**src/rtl/alu_pkg.sv**
```systemverilog
`default_nettype none
// ============================================================================
// alu_pkg : opcodes, flag indices and controller state shared with the ALU.
// Rev 1.0
// ============================================================================
package alu_pkg;

  localparam logic [3:0] OP_ADD  = 4'b0000;
  localparam logic [3:0] OP_SUB  = 4'b0001;
  localparam logic [3:0] OP_MUL  = 4'b0010;
  localparam logic [3:0] OP_DIV  = 4'b0011;
  localparam logic [3:0] OP_AND  = 4'b0100;
  localparam logic [3:0] OP_OR   = 4'b0101;
  localparam logic [3:0] OP_NAND = 4'b0110;
  localparam logic [3:0] OP_NOR  = 4'b0111;
  localparam logic [3:0] OP_XOR  = 4'b1000;
  localparam logic [3:0] OP_XNOR = 4'b1001;
  localparam logic [3:0] OP_EQ   = 4'b1010;
  localparam logic [3:0] OP_GT   = 4'b1011;
  localparam logic [3:0] OP_LT   = 4'b1100;
  localparam logic [3:0] OP_SHR  = 4'b1101;
  localparam logic [3:0] OP_SHL  = 4'b1110;
  localparam logic [3:0] OP_NOP  = 4'b1111;

  localparam int FLAG_CARRY = 0;
  localparam int FLAG_ARITH = 1;
  localparam int FLAG_LOGIC = 2;
  localparam int FLAG_CMP   = 3;
  localparam int FLAG_SHIFT = 4;

  localparam int WAIT_W = 3;

  typedef enum logic [1:0] {
    ST_IDLE = 2'd0,
    ST_EXEC = 2'd1,
    ST_CAPT = 2'd2,
    ST_RESP = 2'd3
  } state_t;

  // Commands the ALU must never see: divide-by-zero and the unused opcode.
  function automatic logic is_illegal(input logic [3:0] fun, input logic [15:0] b);
    return (fun == OP_NOP) || ((fun == OP_DIV) && (b == 16'h0000));
  endfunction

endpackage
`default_nettype wire

```
**src/rtl/alu_cmd_ctrl.sv**
```systemverilog
`default_nettype none
// ============================================================================
// alu_cmd_ctrl : issues screened commands to the registered ALU and returns
//                the captured result and flags over a valid/ready response.
// Rev 1.0
// ============================================================================
module alu_cmd_ctrl
  import alu_pkg::*;
#(
  parameter int ALU_LAT = 1,
  parameter int CNT_W   = 16
) (
  input  logic             clk,
  input  logic             rst_n,
  input  logic             cmd_valid,
  output logic             cmd_ready,
  input  logic [3:0]       cmd_fun,
  input  logic [15:0]      cmd_a,
  input  logic [15:0]      cmd_b,
  output logic [15:0]      alu_a,
  output logic [15:0]      alu_b,
  output logic [3:0]       alu_fun,
  input  logic [15:0]      alu_out,
  input  logic [4:0]       alu_flags,
  output logic             rsp_valid,
  input  logic             rsp_ready,
  output logic [15:0]      rsp_data,
  output logic [4:0]       rsp_flags,
  output logic             rsp_err,
  output logic [CNT_W-1:0] op_count
);

  localparam logic [WAIT_W-1:0] LAST_WAIT = WAIT_W'(ALU_LAT - 1);

  state_t            state_q;
  logic [WAIT_W-1:0] wait_q;
  logic              cmd_ready_q;
  logic [15:0]       alu_a_q;
  logic [15:0]       alu_b_q;
  logic [3:0]        alu_fun_q;
  logic              rsp_valid_q;
  logic [15:0]       rsp_data_q;
  logic [4:0]        rsp_flags_q;
  logic              rsp_err_q;
  logic [CNT_W-1:0]  op_count_q;

  always_ff @(posedge clk or negedge rst_n) begin
    if (!rst_n) begin
      state_q     <= ST_IDLE;
      wait_q      <= '0;
      cmd_ready_q <= 1'b1;
      alu_a_q     <= '0;
      alu_b_q     <= '0;
      alu_fun_q   <= OP_NOP;
      rsp_valid_q <= 1'b0;
      rsp_data_q  <= '0;
      rsp_flags_q <= '0;
      rsp_err_q   <= 1'b0;
      op_count_q  <= '0;
    end else begin
      case (state_q)
        ST_IDLE: begin
          if (cmd_valid) begin
            cmd_ready_q <= 1'b0;
            if (is_illegal(cmd_fun, cmd_b)) begin
              // Rejected commands bypass the ALU entirely; alu_fun stays NOP.
              state_q     <= ST_RESP;
              rsp_valid_q <= 1'b1;
              rsp_err_q   <= 1'b1;
              rsp_data_q  <= '0;
              rsp_flags_q <= '0;
            end else begin
              state_q   <= ST_EXEC;
              wait_q    <= '0;
              alu_a_q   <= cmd_a;
              alu_b_q   <= cmd_b;
              alu_fun_q <= cmd_fun;
            end
          end
        end

        ST_EXEC: begin
          if (wait_q == LAST_WAIT) begin
            state_q <= ST_CAPT;
          end else begin
            wait_q <= wait_q + 3'd1;
          end
        end

        ST_CAPT: begin
          state_q     <= ST_RESP;
          rsp_data_q  <= alu_out;
          rsp_flags_q <= alu_flags;
          rsp_err_q   <= 1'b0;
          rsp_valid_q <= 1'b1;
          alu_fun_q   <= OP_NOP;
        end

        ST_RESP: begin
          // The IDLE cycle after consume keeps accept and consume on separate edges.
          if (rsp_ready) begin
            state_q     <= ST_IDLE;
            rsp_valid_q <= 1'b0;
            cmd_ready_q <= 1'b1;
            op_count_q  <= op_count_q + CNT_W'(1);
          end
        end

        default: begin
          state_q     <= ST_IDLE;
          cmd_ready_q <= 1'b1;
          rsp_valid_q <= 1'b0;
          alu_fun_q   <= OP_NOP;
        end
      endcase
    end
  end

  assign cmd_ready = cmd_ready_q;
  assign alu_a     = alu_a_q;
  assign alu_b     = alu_b_q;
  assign alu_fun   = alu_fun_q;
  assign rsp_valid = rsp_valid_q;
  assign rsp_data  = rsp_data_q;
  assign rsp_flags = rsp_flags_q;
  assign rsp_err   = rsp_err_q;
  assign op_count  = op_count_q;

endmodule
`default_nettype wire

```
**config.mk**
```make
export PLATFORM = ihp-sg13g2
export DESIGN_NAME = alu_cmd_ctrl
export DESIGN_NICKNAME = d
export VERILOG_FILES = /design/src/rtl/alu_pkg.sv /design/src/rtl/alu_cmd_ctrl.sv
export SDC_FILE = /design/constraint.sdc
export NUM_CORES = 1
export LEC_CHECK = 0
export BUFFER_PORTS_ARGS = -buffer_cell sg13g2_buf_2
export CAP_MARGIN = 20
export CORE_MARGIN = 20
export CORE_UTILIZATION = 46
export DETAILED_ROUTE_END_ITERATION = 10
export PLACE_DENSITY = 0.83
export SETUP_SLACK_MARGIN = 0.1
export SLEW_MARGIN = 20
export SYNTH_ARGS = -nofsm -noshare
export SYNTH_HDL_FRONTEND = slang
export SYNTH_SLANG_ARGS = --single-unit
```
**constraint.sdc**
```tcl
create_clock -name clk -period 1.05 [get_ports clk]
set_input_delay 0.105 -clock clk [delete_from_list [all_inputs] [get_ports clk]]
set_output_delay 0.105 -clock clk [all_outputs]
set_load 0.05 [all_outputs]
```
# After elaboration in Yosys (flattened, before gate mapping)
# Index checks and enable logic that the tools add are counted.
dict set report totals {
  in_bits 61
  memories 0
  register_bits 81
  latchBits 0
  romBits 0
  ram_bits 0
}
dict set report classes {
  n_eq_ne 11
  n_shift 0
  muxes 26
  n_div 0
  n_addsub 2
  bitwise_logic 1
  n_mul 0
  reduce_logical 17
  order_cmp 0
}
# cell count
set ops {}
lappend ops {{16-bit two-way mux} 2}
lappend ops {{16-bit case mux with 2 select lines} 1}
lappend ops {{16-bit by 1-bit adder with 16-bit output, second input constant} 1}
lappend ops {{16-bit logical NOT} 1}
lappend ops {{3-bit AND reduction} 5}
lappend ops {{2-bit inequality test, second input constant} 6}
lappend ops {{5-bit two-way mux} 2}
lappend ops {{5-bit case mux with 2 select lines} 1}
lappend ops {{3-bit two-way mux} 3}
lappend ops {{2-bit two-way mux} 4}
lappend ops {{4-bit two-way mux} 2}
lappend ops {{2-bit case mux with 4 select lines} 1}
lappend ops {{4-bit case mux with 2 select lines} 1}
lappend ops {{4-bit AND reduction} 2}
lappend ops {{3-bit case mux with 2 select lines} 1}
lappend ops {{2-bit nonzero test} 3}
lappend ops {{1-bit two-way mux} 5}
lappend ops {{2-bit equality test, second input constant} 2}
lappend ops {{4-bit by 2-bit equality test with 1-bit output, second input constant} 1}
lappend ops {{4-bit equality test, second input constant} 1}
lappend ops {{1-bit case mux with 2 select lines} 2}
lappend ops {{3-bit by 1-bit adder with 3-bit output, second input constant} 1}
lappend ops {{3-bit logical NOT} 1}
lappend ops {{1-bit case mux with 3 select lines} 1}
lappend ops {{other kinds (7)} 7}

# Depth between registers and ports, before layout
dict set report logic_depth {
  word_depth 6
  depth_mapped 7
  mapped_depth_nobuf 4
}

# Worst setup path after synthesis
# No wires, ideal clock.
dict set report synth_path {
  path_kind {reg2reg}
  startpoint {register op_count_q[2], in the netlist op_count[2]}
  endpoint {register op_count_q[14], in the netlist op_count[14]}
  arrival_ps 1044
  synth_period_minus_slack_ps 1173
  slack_ps -123
  stages_incl_launch_ff 5
  path_buffers 0
  t_required_ps 921
  setup_time_ps 129
  path_cell_list {dfrbpq_1 -> nand2_1 -> or4_1 -> nor4_1 -> xor2_1}
}
dict set report synth_between {
  elab_chain_len 1
}
# item line_no
set synth_lines {}
lappend synth_lines {{start: declaration} alu_cmd_ctrl.sv:45} ;# logic [CNT_W-1:0] op_count_q;
lappend synth_lines {{start signal: assignment} alu_cmd_ctrl.sv:105} ;# op_count_q <= op_count_q + CNT_W'(1);
lappend synth_lines {{16-bit by 1-bit adder with 16-bit output} alu_cmd_ctrl.sv:105}
# Every way passes these cells.
# A chain may end at the register's enable or synchronous reset.

# Worst setup path after layout
dict set report layout_path {
  startpoint {register state_q[1]}
  endpoint {register op_count_q[14], in the netlist op_count[14]}
}
dict set report layout_between {
  elab_chain_len 2
}
# item line_no
set layout_lines {}
lappend layout_lines {{start: declaration} alu_cmd_ctrl.sv:35} ;# state_t state_q;
lappend layout_lines {{start signal: assignment} alu_cmd_ctrl.sv:49} ;# state_q <= ST_IDLE;
lappend layout_lines {{start signal: assignment} alu_cmd_ctrl.sv:67} ;# state_q <= ST_RESP;
lappend layout_lines {{start signal: assignment} alu_cmd_ctrl.sv:73} ;# state_q <= ST_EXEC;
lappend layout_lines {{2-bit equality test} alu_cmd_ctrl.sv:61} ;# case (state_q)
lappend layout_lines {{2-bit AND reduction (no source line)} --}
# Every way passes these cells.

==> metrics.cfg <==
[run_status]
outcome = finished with violations
violations = max-fanout violations

[power]
p_leak_uw = 0.326
powerDensity_nw_per_um2 = 1390
combPwrFrac_pct = 38.8
netSwitchingFraction_pct = 33.9
switchingPower_uw = 4640
pwr-share-seq_pct = 46.4
intPower_uw = 9040
clock_power_share_pct = 14.8
vdd_drop_max_uv = 17900

[clock_network]
clock_latency_ps = 330
cts_num_sinks = 81
clockBufferDepth = 2
numCtsBuffers = 17
htreeDepth = 4
cts.clk_slew.worst_paths_ps = 40
cts_tree = done
root_buffer = buf_4

[timing]
hold_viol_final = 0
rsz0062_at_grt = yes
drv_slew = 0
tns_ps = 0
tightest_slew_ps = 246
finalSetupViolations = 0
max_freq_mhz = 1010
skew_ps = 2.69
max_slew_margin_pct = 90.2
drv_fanout = 1
min_period_ps = 987
finalCritPeriodShare_pct = 94.0

[setup_path]
reg2reg_from = state_q[1]
r2r_slack_ps = 60
startpoint = state_q[1]
startpoint_type = flop
endpoint = op_count[14]
endpoint_kind = flop
cp_max_fo = 4
required_ps = 1250
r2r_end = op_count[14]
crit_type = reg2reg
arrival_ps = 1190
reg2regPathDepth = 5

[logic_synthesis]
seq_area_frac_synth_pct = 60.1
ys_types = 29
synth_top_cell_area_share_pct = 60.1
ys_warn_count = 1
synth_top_area_cell = dfrbpq_1
ys_ff_latch = 81
ys.flop_type = dfrbpq_1
syn_area_sq_um = 6600
synthCells = 309
ys_top_cells_by_area = dfrbpq_1, mux2_1, nand2_1
synth_fp_nets = 370
syn-mean-instance-area_sq_um = 21.4

[detailed_routing]
final_antenna_net_count = 0
dr_wl_metal4_microns = 296
wl_metal3_mm = 7.32
viasPerCell = 5.41
firstDrtPassIters = 4
drc_errors = 0
vias = 3292
wirelength_metal2_mm = 8.58
wl_mm = 16.2
drt_iter0_markers = 148
routedWlPerCell_microns = 26.6

[floorplanning]
taps = 0
io_pins = 137
dieHeight_microns = 160
start_util_pct = 48.7
row_count = 30
fp.dieW_microns = 160
fp.coreArea_sq_um = 13600
fp.dieArea_sq_um = 25500

[placed_design]
place_inst = 509
gp_congestion = 0.595
hpwl_mm = 11.7
placed_area_sq_um = 8330
io_buffers = 136

[finish]
areaGrowthSynthToFinish_pct = 49.1
nFillCells = 558
final_common_cell = buf_2
antennaDiodeCount = 0
drive_above_1_share_pct = 36.5
final_cells = 609
final_cell_mix = buf_2, dfrbpq_1, buf_1, nand2_1, dlygate4sd3_1
postLayoutCellArea_sq_um = 9840
fin_nets = 657
final_core_util_pct = 72.6

[worst_hold_path]
min-delay-path-class = in2reg

[global_route]
grt_usage_pct = 8.46
grt_pass1_vias = 3531
grt_max_degree = 17
grt.overflow.total = 0
grt_pass1_wl_mm = 24.4
antenna_found_initial = 0

[flow_run]
maxCapViolCount = 0

## power groups by stage
| stage | clock network (uW) | registers [uW] | logic, uW |
|---|---|---|---|
| 2_1_floorplan | 0 | 8100 | 1570 |
| 3_5_place_dp | 0 | 6390 | 4840 |
| 5_1_grt | 2180 | 6440 | 5590 |
| 4_1_cts | 2050 | 6330 | 5110 |
| 3_3_place_gp | 0 | 6380 | 4740 |
| 6_report | 2020 | 6350 | 5310 |
## cell families after synthesis
logic type / synth area share (%)
simple gates: 15.3
compound gates: 5.26
mux: 9.89
buf+inv: 5.52
xor+xnor: 3.96
flops: 60.1
## synthesized netlist by cell type (all sizes together), types with 2 or more instances
library cell	n
dfrbpq	81
nand2	56
mux2	36
a22oi	22
nor2	18
buf	16
xnor2	14
inv	11
nand3	8
nor4	8
nand4	6
and2	5
o21ai	5
a21oi	4
xor2	4
nand2b	3
nor3	3
and3	2
and4	2
nor2b	2
## cell type report
class	count	area (sq um)	share of cell area, %
Clock buffer	17	392	3.98
Clock inverter	15	81.6	0.829
Inverter	11	63.5	0.645
Multi-Input combinational cell	201	2340	23.8
Sequential cell	81	3980	40.5
Timing Repair Buffer	284	2980	30.3
## worst min-delay path by stage
stage	from	to	slack [ps]	depth (start not counted)
final	rsp_ready	op_count[0]	30	3
after global routing	cmd_b[10]	alu_b[10]	10	3
after CTS	rsp_ready	op_count[0]	10	3
after detailed placement	alu_flags[1]	rsp_flags[1]	280	3
after global placement	op_count[15]	op_count[15]	270	1
after floorplan	rst_n	alu_a[0]	200	0
## worst max-delay path, stage by stage, from the launching register on
cell and delay, ps:
dfrbpq_2 210, nand2_2 60, or4_1 220, buf_4 100, nor4_2 140, xor2_1 130
## registers in the layout, summed over array words and instances (netlist names), 2 cells and up
signal,flops
state_q,2
alu_fun,4
alu_a,16
wait_q,3
alu_b,16
op_count,16
rsp_data,16
rsp_flags,5
## metrics by stage
stage	setup slack [ps]	total power, uW	hold WS, ps
2_1_floorplan	10.2	9670	202
3_3_place_gp	-100	11100	267
3_5_place_dp	-186	11200	279
4_1_cts	48.8	13500	15.0
5_1_grt	5.29	14200	10.2
6_report	63.2	13700	31.9
## routing by layer
| layer | vias to the layer above | part of all wire, % | track usage, % |
|---|---|---|---|
| Metal3 | 60 | 45 | 13.8 |
| Metal1 | 1720 | - | - |
| Metal4 | 4 | 1.8 | 0 |
| Metal2 | 1508 | 53 | 20.9 |
| Metal5 | - | 0.062 | 0 |
## repair_timing
| action | in CTS | in global routing |
|---|---|---|
| cloned | 0 | 0 |
| setup buffers | 17 | 11 |
| pin swaps | 12 | 16 |
| gates resized for setup | 12 | 23 |
| hold buffers | 40 | 0 |
| endpoints found under the hold margin | 41 | 0 |
| endpoints found under the setup margin | 62 | 66 |
Power figures use the tool's default switching activity.
